### src/rtl/mul_seq_ctrl.sv
// Sequential 16x16 unsigned multiplier: a shift-add sequencer driving one 16-bit Adder.
// Returns a 32-bit product with {Z, V} status and a one-cycle done pulse.

module Adder (
    input  logic [15:0] in1_i,
    input  logic [15:0] in2_i,
    output logic [15:0] out_o,
    output logic        carry_o,
    output logic [1:0]  flags_o
);
    logic [16:0] full;

    assign full    = {1'b0, in1_i} + {1'b0, in2_i};
    assign out_o   = full[15:0];
    assign carry_o = full[16];
    // {Z, C} of the 16-bit sum
    assign flags_o = {(full[15:0] == 16'h0), full[16]};
endmodule

module mul_seq_ctrl (
    input  logic        clk,
    input  logic        rst,
    input  logic        start,
    input  logic [15:0] a,
    input  logic [15:0] b,
    output logic        busy,
    output logic        done,
    output logic [31:0] product,
    output logic [1:0]  flags
);
    typedef enum logic [1:0] {StIdle, StRun, StDone} state_e;

    state_e      state_q;
    logic [15:0] mcand_q;
    logic [15:0] hi_q;
    logic [15:0] lo_q;
    logic [3:0]  cnt_q;
    logic        busy_q;
    logic        done_q;
    logic [31:0] product_q;
    logic [1:0]  flags_q;

    logic [15:0] sum;
    logic        carry;
    logic [1:0]  adder_flags_unused;
    logic [31:0] acc_d;

    Adder u_adder (
        .in1_i   (hi_q),
        .in2_i   (mcand_q),
        .out_o   (sum),
        .carry_o (carry),
        .flags_o (adder_flags_unused)
    );

    // Low multiplier bit selects add-and-shift or plain shift; carry becomes bit 31.
    always_comb begin
        acc_d = {1'b0, hi_q, lo_q[15:1]};
        if (lo_q[0]) begin
            acc_d = {carry, sum, lo_q[15:1]};
        end
    end

    always_ff @(posedge clk) begin
        if (rst) begin
            state_q   <= StIdle;
            mcand_q   <= 16'h0;
            hi_q      <= 16'h0;
            lo_q      <= 16'h0;
            cnt_q     <= 4'h0;
            busy_q    <= 1'b0;
            done_q    <= 1'b0;
            product_q <= 32'h0;
            flags_q   <= 2'b10;
        end else begin
            unique case (state_q)
                StIdle: begin
                    if (start) begin
                        mcand_q <= a;
                        hi_q    <= 16'h0;
                        lo_q    <= b;
                        cnt_q   <= 4'h0;
                        busy_q  <= 1'b1;
                        state_q <= StRun;
                    end
                end
                StRun: begin
                    hi_q  <= acc_d[31:16];
                    lo_q  <= acc_d[15:0];
                    cnt_q <= cnt_q + 4'd1;
                    if (cnt_q == 4'd15) begin
                        product_q <= acc_d;
                        flags_q   <= {(acc_d == 32'h0), (acc_d[31:16] != 16'h0)};
                        done_q    <= 1'b1;
                        state_q   <= StDone;
                    end
                end
                StDone: begin
                    done_q  <= 1'b0;
                    busy_q  <= 1'b0;
                    state_q <= StIdle;
                end
                default: begin
                    state_q <= StIdle;
                end
            endcase
        end
    end

    assign busy    = busy_q;
    assign done    = done_q;
    assign product = product_q;
    assign flags   = flags_q;
endmodule

### config.mk
export PLATFORM = ihp-sg13g2
export DESIGN_NAME = mul_seq_ctrl
export DESIGN_NICKNAME = d
export VERILOG_FILES = /design/src/rtl/mul_seq_ctrl.sv
export SDC_FILE = /design/constraint.sdc
export NUM_CORES = 1
export LEC_CHECK = 0
export BUFFER_PORTS_ARGS = -buffer_cell sg13g2_buf_1
export CORE_MARGIN = 25
export CORE_UTILIZATION = 25
export DETAILED_ROUTE_END_ITERATION = 7
export GPL_TIMING_DRIVEN = 1
export HOLD_SLACK_MARGIN = 0.02
export PLACE_DENSITY = 0.41
export SYNTH_ARGS = -nofsm -noshare
export SYNTH_HDL_FRONTEND = slang
export SYNTH_SLANG_ARGS = --single-unit
### constraint.sdc
create_clock -name clk -period 2.65 [get_ports clk]
set_clock_uncertainty 0.05 [all_clocks]
set_input_delay 0.1325 -clock clk [delete_from_list [all_inputs] [get_ports clk]]
set_output_delay 0.1325 -clock clk [all_outputs]
set_load 0.05 [all_outputs]
==> key figures, run 1 <==
Status
  • Status: finished with violations
  • Violated checks: max-fanout violations

Pwr
  • Combinational share of power: 0.074
  • Peak supply drop: between 0.004 and 0.005 V
  • Design Power: between 3 and 4 mW
  • Net switching power: approximately 0.65 mW
  • Power Density: 304 nW/um^2
  • P_int: between 2 and 3 mW
  • Flop pwr share: 0.543
  • Leak pwr: roughly 1700 nW
  • Sw frac: 0.182
  • Clock power frac: 0.383

Worst setup path
  • Crit path max fanout: 8
  • R2R depth: 9
  • Crit path top cell by count: nand4_1
  • Slowest cell delay on critical path: between 0.3 and 0.4 ns
  • WP data arrival: about 2.3 ns
  • CP Buf/Inv Count: 0
  • R2R setup slack: ~0.45 ns
  • Critical setup path kind: reg2reg
  • Worst path depth: 9
  • Top delay family on crit path: compound AO/OA/AOI/OAI gates
  • Req. time, crit path: 2.78 ns
  • CP Cell Sequence: a22oi_1, a21oi_2, a221oi_1, o21ai_1, nand4_1, nand4_1, nor4_2, and4_1, a21o_1
  • Critical Path Source Type: register
  • CP Capture Type: register
  • Slowest cell on crit path: o21ai_1

Floorplanning
  • Number of tapcells: 0
  • Initial core utilization: 0.254
  • Die X: between 200 and 250 um
  • Die height: between 200 and 250 um
  • I/O Pins: 71
  • Core area: about 38,000 um^2
  • Die ar.: 60,200 um^2
  • # rows: between 50 and 60

Logic synthesis
  • YS warnings: 1
  • Synth top cells by count: 90 x dfrbpq_1, 82 x nor2_1, 74 x nand2_1, 44 x a21oi_1, 44 x buf_1
  • Sequential element share of the synthesized area: 0.462
  • Top-area cell type share of the netlist area: 0.462
  • Ranking of synthesized cells by area: dfrbpq_1 46%, nor2_1 6.2%, nand2_1 5.6%
  • Syn avg cell area: about 15 um^2
  • Mapped Area: between 9000 and 10,000 um^2
  • Most numerous cell in the Yosys netlist: dfrbpq_1
  • Top cell type by total area after synthesis: dfrbpq_1
  • Synth cell types: 34
  • Synth Flop Type: dfrbpq_1
  • #FFs+latches synth: 90
  • Mapped Cells: approximately 640

Cells and area
  • FF/Latch Area: 4410 um^2
  • Post-Layout Inst Area: around 12,000 um^2
  • Finished Layout Cells: approximately 840
  • NumNets Final: about 870
  • # fillers: around 2,600
  • Share of layout cells above drive strength 1: 0.0311
  • Syn-to-layout area delta: 22.6%
  • Area of the multi-input gates: between 4000 and 5000 um^2
  • Diode count: 0

Detailed routing
  • Vias: 4,783
  • DR WL/cell: between 20 and 30 um
  • Wire length on Metal4: approximately 570 um
  • Length of routed Metal3 wiring: slightly above 10,000 um
  • 1st-iter DRT viols: 192
  • Via/cell ratio: around 5.7
  • DRC: 0
  • Pre-antenna DRT Iters: 4
  • Drt total wl: 22,300 um
  • Routed Metal2 length: 11,700 um
  • Post-DRT Antenna Nets: 0

STA
  • Max-slew violations: 0
  • Rel. slew slack: 0.831
  • Setup TNS: 0 ns
  • Setup ws final: 0.445 ns
  • FMAX: between 400 and 500 MHz
  • Worst slew pin tran: ~0.42 ns
  • Final Hold Fails: 0
  • RSZ-0062 raised after global routing: false
  • Final min period: 2.20 ns
  • Final setup viols: 0
  • Tcrit/Tclk final: 0.832
  • Max-fanout violation count: 1

Place
  • Placed wire-length estimate: approximately 18,000 um
  • Gpl congestion: 0.495
  • IO Port Bufs: 70
  • Area after DPL: 10,600 um^2
  • Post-Place Cells: approximately 800
  • Pre-CTS setup slack: around 0.44 ns

Clocking
  • H-tree levels: 4
  • Clock Latency Late Sink: approximately 0.31 ns
  • Total CTS buffers: 17
  • CTS Sinks: 90
  • CTS Root Cell: buf_8
  • Reg clk slew, reported paths: about 0.030 ns
  • Max clock buf depth: 2
  • CTS tree: built

Global route
  • Largest net degree at the start of global routing: 17
  • Initial antenna violation count: 0
  • Grt total ovfl: 0
  • First-pass GRT wire length: 34,500 um
  • Number of global-route vias before repair: between 5,000 and 6,000
  • GRT Util Overall: 0.0496

Worst hold path
  • Type of the most critical hold path: in2reg
  • WHS Path Cells: 4

Job
  • Max-Cap Viols: 0
## worst paths after layout
kind / from / end
setup reg to reg: mcand_q[1] / flags[1]
hold reg to reg: busy / busy
hold / removal: b[5] / lo_q[5]
setup / recovery: mcand_q[1] / flags[1]
## state kept, by name (all words and copies together) (netlist names)
signal and flops:
busy 1, cnt_q 4, done 1, flags 2, hi_q 16, lo_q 16
mcand_q 16, product 32, state_q 2
## routing by layer
layer	GRT usage	vias to the layer above	part of all wire
Metal2	0.118	2144	0.52
Metal4	0.00162	2	0.026
Metal3	0.0821	79	0.45
Metal5	0	-	0.00018
Metal1	-	2558	-
## power groups by stage
stage          sequential, mW  clock (mW)  combinational [mW]
2_1_floorplan            1.93           0               0.189
3_3_place_gp             1.96           0               0.248
3_5_place_dp             1.96           0               0.248
4_1_cts                  1.94        1.41               0.265
5_1_grt                  1.94        1.46               0.297
6_report                 1.94        1.37               0.263
## logic make-up (layout without fill, tap and decap cells)
| logic type | after synthesis | count (layout) | share of synthesized area |
|---|---|---|---|
| buffers and inverters | 87 | 192 | 0.0621 |
| XOR/XNOR | 19 | 19 | 0.0289 |
| flip-flops | 90 | 90 | 0.462 |
| AND/OR/NAND/NOR | 284 | 284 | 0.257 |
| AO/OA/AOI/OAI | 142 | 142 | 0.154 |
| multiplexers | 19 | 19 | 0.0361 |
| other | 1 | 90 | 0.000760 |
## cell usage in the layout (no fill, tap or decap)
master,instances
nand3_1,8
and3_1,2
buf_2,1
nor4_2,1
or2_1,6
a21oi_1,44
dfrbpq_1,90
and3_2,1
nand2_1,74
tiehi,90
and2_1,24
nand4_1,15
nor2_1,82
nand2b_1,9
or4_1,2
o21ai_1,43
nand2_2,1
nor2_2,2
nor3_1,28
a22oi_1,24
nor2b_1,3
xnor2_1,13
xor2_1,6
a21o_1,18
nand3b_1,8
a21oi_2,3
mux2_1,19
buf_8,1
or3_1,2
inv_1,41
buf_16,16
a221oi_1,10
buf_1,115
nor4_1,9
and4_1,7
dlygate4sd3_1,18
## through the flow
stage	util	hold slack, ns
2_1_floorplan	-	0.193
3_3_place_gp	0.283	0.232
3_5_place_dp	0.283	0.238
4_1_cts	0.312	0.0321
5_1_grt	0.312	0.0406
6_report	0.312	0.0605
## worst reg2reg max path, stage by stage, from the launching register on
cell      delay (ns)
dfrbpq_1        0.20
a22oi_1         0.23
a21oi_2         0.13
a221oi_1        0.30
o21ai_1         0.32
nand4_1         0.11
nand4_1         0.23
nor4_2          0.18
and4_1          0.21
a21o_1          0.11
## layout make-up
class,instances,area share
Sequential cell,90,0.376
Inverter,35,0.0163
Tie cell,90,0.0558
Clock inverter,6,0.00279
Clock buffer,17,0.0640
Multi-Input combinational cell,464,0.388
Timing Repair Buffer,134,0.0971
## repair_timing
action,4_1_cts,5_1_grt
resized for setup,0,0
hold endpoints to repair,18,0
setup buffers,0,0
setup endpoints to repair,0,0
hold buffers,18,0
No activity file was read; power rests on OpenSTA's default activity.
==> inputs of run 2 (changes only) <==
- PLACE_DENSITY: 0.41 -> 0.42
- clock period: 2.65 -> 2 ns (I/O delays scaled with it)
==> run 2 against run 1 <==
  * The flow still finishes with violations (max-fanout violations)
  * Combinational power increased by 41%
  * Power grew 33%
  * Clock power up 32%
  * Critical path depth rose by 2
  * Setup slack worse by 0.36 ns
  * Non-clock buffer count is 43 higher
  * Count of clock-buffer cells in the layout unchanged
  * Critical endpoint unchanged
  * Largest power group unchanged
==> key figures, run 2 (same netlist as run 1, synthesis figures left out) <==
Cells and area
  • Final core occ: 0.324
  • # fillers: approximately 2,600
  • NumNets Final: 910
  • Share of layout cells above drive strength 1: 0.0523
  • Commonest non-fill, non-tap cell in the layout: buf_1
  • Most frequent cells in the layout: 144 x buf_1, 90 x tiehi, 83 x dfrbpq_1, 79 x nor2_1, 74 x nand2_1
  • Max FFs per register: 32
  • Finished Layout Cells: between 800 and 900
  • Post-Layout Inst Area: between 10,000 and 15,000 um^2
  • Diode count: 0
  • Syn-to-layout area delta: 27.6%

Detailed routing
  • DRC: 0
  • Post-DRT Antenna Nets: 0
  • Vias: between 4,000 and 5,000
  • 1st-iter DRT viols: 147
  • DR WL/cell: ~26 um
  • Pre-antenna DRT Iters: 4
  • Wire length on Metal4: 157 um
  • Length of routed Metal3 wiring: about 10,000 um
  • Routed Metal2 length: 12,400 um
  • Drt total wl: between 20,000 and 25,000 um
  • Via/cell ratio: ~5.5

Global route
  • Largest net degree at the start of global routing: 17
  • GRT Util Overall: 0.0500
  • Number of global-route vias before repair: between 5,000 and 6,000
  • Initial antenna violation count: 0
  • Grt total ovfl: 0
  • First-pass GRT wire length: roughly 35,000 um

Pwr
  • Clock power frac: 0.381
  • Net switching power: around 0.87 mW
  • Sw frac: 0.183
  • Peak supply drop: between 0.01 and 0.015 V
  • Design Power: 4.75 mW
  • Combinational share of power: 0.078
  • P_int: a little under 4 mW
  • Flop pwr share: 0.541
  • Power Density: about 390 nW/um^2
  • Leak pwr: approximately 1600 nW

STA
  • Setup ws final: about 0.085 ns
  • Tcrit/Tclk final: 0.958
  • Rel. slew slack: 0.822
  • RSZ-0062 raised after global routing: true
  • Final setup viols: 0
  • FMAX: between 500 and 600 MHz
  • Final Hold Fails: 0
  • Max-fanout violation count: 1
  • Setup TNS: 0 ns
  • Max-slew violations: 0
  • Final min period: 1.92 ns
  • Final hold slack: between 0.03 and 0.04 ns
  • Worst slew pin tran: approximately 0.45 ns

Clocking
  • Max clock buf depth: 2
  • CTS Root Cell: buf_8
  • Reg clk slew, reported paths: ~0.03 ns
  • H-tree levels: 4
  • Total CTS buffers: 17
  • CTS tree: built
  • Clock Latency Late Sink: 0.30 ns
  • CTS Sinks: 90

Job
  • Max-Cap Viols: 0

Worst setup path
  • Req. time, crit path: 2.13 ns
  • R2R depth: 11
  • Crit path max fanout: 4
  • Crit path top cell by count: nand4_1
  • Slowest cell on crit path: and4_1
  • Critical setup path kind: reg2reg
  • CP Cell Sequence: a22oi_1, a21oi_2, a221oi_1, o21ai_1, buf_2, buf_1, nand4_1, nand4_1, nor4_2, and4_1, a21o_1
  • Slowest cell delay on critical path: between 0.2 and 0.25 ns
  • Critical Path Source Type: register
  • CP Capture Type: register
  • WP data arrival: ~2.1 ns

Floorplanning
  • Initial core utilization: 0.254
  • Die ar.: approximately 60,000 um^2
  • Core area: about 38,000 um^2
  • Die X: 245 um
  • Number of tapcells: 0
  • I/O Pins: a little over 70
  • Die height: 245 um
  • # rows: 51

Place
  • IO Port Bufs: 70
  • Pre-CTS setup slack: about 0.0089 ns
  • Area after DPL: 10,900 um^2
  • Placed wire-length estimate: 17,900 um
  • Post-Place Cells: slightly above 800
  • Gpl congestion: around 0.48

Worst hold path
  • WHS Path Cells: 4
  • Type of the most critical hold path: in2reg

Status
  • Violated checks: max-fanout violations
  • Status: finished with violations
-- run 2: final cells by class --
cell class / instances / area (um^2) / area share
timing repair buffer: 177 / 1580 / 0.130
clock buffer: 17 / 749 / 0.0615
sequential: 90 / 4420 / 0.363
clock inverter: 6 / 32.7 / 0.00268
inverter: 35 / 192 / 0.0158
multi-input combinational: 464 / 4560 / 0.374
tie: 90 / 653 / 0.0536
-- run 2: timing repair --
| action | 4_1_cts | 5_1_grt |
|---|---|---|
| hold endpoints to repair | 26 | 0 |
| setup endpoints to repair | 1 | 11 |
| hold buffers | 24 | 0 |
| gates resized for setup | 0 | 16 |
| setup buffers | 1 | 11 |
| pin swaps | 1 | 16 |
-- run 2: worst max-delay path: cells and delay by family (launching register included) --
kind                   cells  cell delay (ns)
AND/OR/NAND/NOR            4             0.62
AO/OA/AOI/OAI              5             0.72
buffers and inverters      2             0.21
flip-flops                 1             0.20
-- run 2: per-layer routing --
layer,global-route usage,part of all wire
Metal2,0.122,0.55
Metal3,0.0817,0.45
Metal4,0,0.0069
Metal5,0,0
-- run 2: power by group through the flow --
stage | logic [mW] | registers, mW | clock network (mW)
after CTS | 0.370 | 2.57 | 1.86
after floorplan | 0.251 | 2.56 | 0
final | 0.370 | 2.57 | 1.81
after global placement | 0.344 | 2.60 | 0
after global routing | 0.419 | 2.58 | 1.93
after detailed placement | 0.338 | 2.60 | 0
-- run 2: worst paths after layout --
kind,slack (ns),startpoint,end
min reg2reg,0.24,busy,busy
min,0.04,b[1],lo_q[1]
max reg2reg,0.08,hi_q[1],flags[1]
max,0.08,hi_q[1],flags[1]
==> inputs of run 3 (changes only) <==
- PLACE_DENSITY: 0.42 -> unset
==> run 3 against run 2 <==
  * The run still ends with max-fanout violations unresolved
  * Routed wire length decreased by 3.8%
  * Register-to-register slack got worse by 0.03 ns
  * Die area unchanged
  * Count of clock-buffer cells in the layout unchanged
  * Highest routed layer is now Metal5
  * Sequential power about the same
  * Critical path type unchanged
  * Final cell count increased by 0.23%
  * Worst hold slack improved by 0.010 ns
  * Power decreased by 0.23%
==> key figures, run 3 (same netlist as run 1, synthesis figures left out) <==
Status
  • Status: finished with violations
  • Violated checks: max-fanout violations

Detailed routing
  • DRC: 0
  • Post-DRT Antenna Nets: 0
  • Pre-antenna DRT Iters: 4
  • Via/cell ratio: between 5 and 6
  • 1st-iter DRT viols: 260
  • Drt total wl: ~22,000 um
  • Vias: roughly 5,000
  • DR WL/cell: about 25 um

Pwr
  • P_int: between 3 and 4 mW
  • Combinational share of power: 0.080
  • Clock power frac: 0.379
  • Power Density: between 300 and 400 nW/um^2
  • Flop pwr share: 0.542
  • Leak pwr: around 1600 nW
  • Net switching power: ~0.85 mW
  • Peak supply drop: roughly 0.020 V
  • Sw frac: 0.180

Global route
  • Largest net degree at the start of global routing: 17
  • Initial antenna violation count: 0
  • GRT Util Overall: 0.0481
  • Number of global-route vias before repair: between 5,000 and 6,000
  • Grt total ovfl: 0
  • First-pass GRT wire length: 33,400 um

Worst setup path
  • Req. time, crit path: between 2 and 2.5 ns
  • Crit path max fanout: 4
  • R2R setup slack: 0.06 ns
  • Critical setup path kind: reg2reg
  • WP data arrival: around 2.1 ns
  • R2R depth: 9
  • CP Capture Type: register
  • Critical Path Source Type: register

Cells and area
  • Share of layout cells above drive strength 1: 0.0443
  • Max FFs per register: 32
  • Most frequent cells in the layout: 144 x buf_1, 90 x tiehi, 83 x dfrbpq_1, 82 x nor2_1, 74 x nand2_1
  • Diode count: 0
  • Syn-to-layout area delta: 27.6%
  • Finished Layout Cells: ~900
  • Commonest non-fill, non-tap cell in the layout: buf_1
  • NumNets Final: ~910

Clocking
  • Clock Latency Late Sink: about 0.31 ns
  • CTS Sinks: 90
  • CTS Root Cell: buf_8
  • Total CTS buffers: 17
  • Reg clk slew, reported paths: 0.03 ns
  • H-tree levels: 4
  • CTS tree: built
  • Max clock buf depth: 2

STA
  • Final min period: approximately 1.9 ns
  • Tcrit/Tclk final: 0.971
  • Max-slew violations: 0
  • Final Hold Fails: 0
  • Final setup viols: 0
  • Rel. slew slack: 0.832
  • Max-fanout violation count: 1
  • Setup ws final: approximately 0.057 ns
  • FMAX: about 510 MHz
  • RSZ-0062 raised after global routing: true
  • Worst slew pin tran: 0.422 ns
  • Final hold slack: between 0.04 and 0.05 ns
  • Setup TNS: 0 ns

Floorplanning
  • Die height: 245 um
  • Die ar.: ~60,000 um^2
  • Number of tapcells: 0
  • Die X: between 200 and 250 um
  • Initial core utilization: 0.254
  • I/O Pins: a little over 70
  • # rows: just over 50
  • Core area: about 38,000 um^2

Job
  • Max-Cap Viols: 0

Worst hold path
  • Type of the most critical hold path: in2reg
  • WHS Path Cells: 4

Place
  • IO Port Bufs: 70
  • Gpl congestion: roughly 0.48
  • Pre-CTS setup slack: around 0.079 ns
  • Post-Place Cells: between 800 and 900
  • Placed wire-length estimate: around 17,000 um
run 3: cell types whose count changed in the layout (fill, tap and decap cells not counted), moves of 3 or more:
| cell | previous run | this run |
|---|---|---|
| dlygate4sd3_1 | 24 | 29 |
| nor2_1 | 79 | 82 |
| buf_8 | 5 | 2 |
| nor2_2 | 5 | 2 |
run 3: power groups by stage:
stage / registers [mW] / clock network, mW / logic (mW)
floorplan: 2.56 / 0 / 0.251
global placement: 2.59 / 0 / 0.335
detailed placement: 2.59 / 0 / 0.337
CTS: 2.57 / 1.83 / 0.376
global route: 2.57 / 1.90 / 0.422
finish: 2.57 / 1.80 / 0.378
run 3: final timing paths:
check | end | start
min reg2reg | cnt_q[3] | cnt_q[3]
max reg2reg | flags[1] | mcand_q[0]
min | lo_q[11] | b[11]
max | flags[1] | mcand_q[0]
run 3: through the flow:
stage	util	power [mW]	instance area (um^2)
2_1_floorplan	-	2.81	10200
3_3_place_gp	0.288	2.92	10800
3_5_place_dp	0.288	2.93	10800
4_1_cts	0.322	4.77	12100
5_1_grt	0.324	4.89	12200
6_report	0.324	4.74	12200
run 3: repair_timing:
action | 4_1_cts | 5_1_grt
hold buffers | 29 | 0
setup endpoints to repair | 0 | 3
resized for setup | 0 | 11
setup buffers | 0 | 7
endpoints found under the hold margin | 29 | 0
run 3: area by class of cell:
class	count	area, um^2
clock buffers	17	749
fillers	2529	25400
tie cells	90	653
inverters	35	191
clock inverters	6	32.7
multi-input cells	464	4550
flip-flops and latches	90	4420
repair buffers	179	1590
run 3: worst max-delay path: stages (launching register included):
cell	delay, ns
dfrbpq_2	0.20
a22oi_1	0.13
or3_1	0.19
and3_2	0.12
nor3_1	0.21
mux2_1	0.22
a221oi_1	0.20
and4_1	0.22
and4_1	0.19
a21o_1	0.11
run 3: metal layers:
metal / wire [um] / GRT usage / part of all wire / vias to the layer above
Metal5: 24 / 0 / 0.0011 / -
Metal4: 564 / 0 / 0.026 / 2
Metal3: 9400 / 0.0749 / 0.43 / 102
Metal2: 11900 / 0.122 / 0.54 / 2227
Metal1: - / - / - / 2657
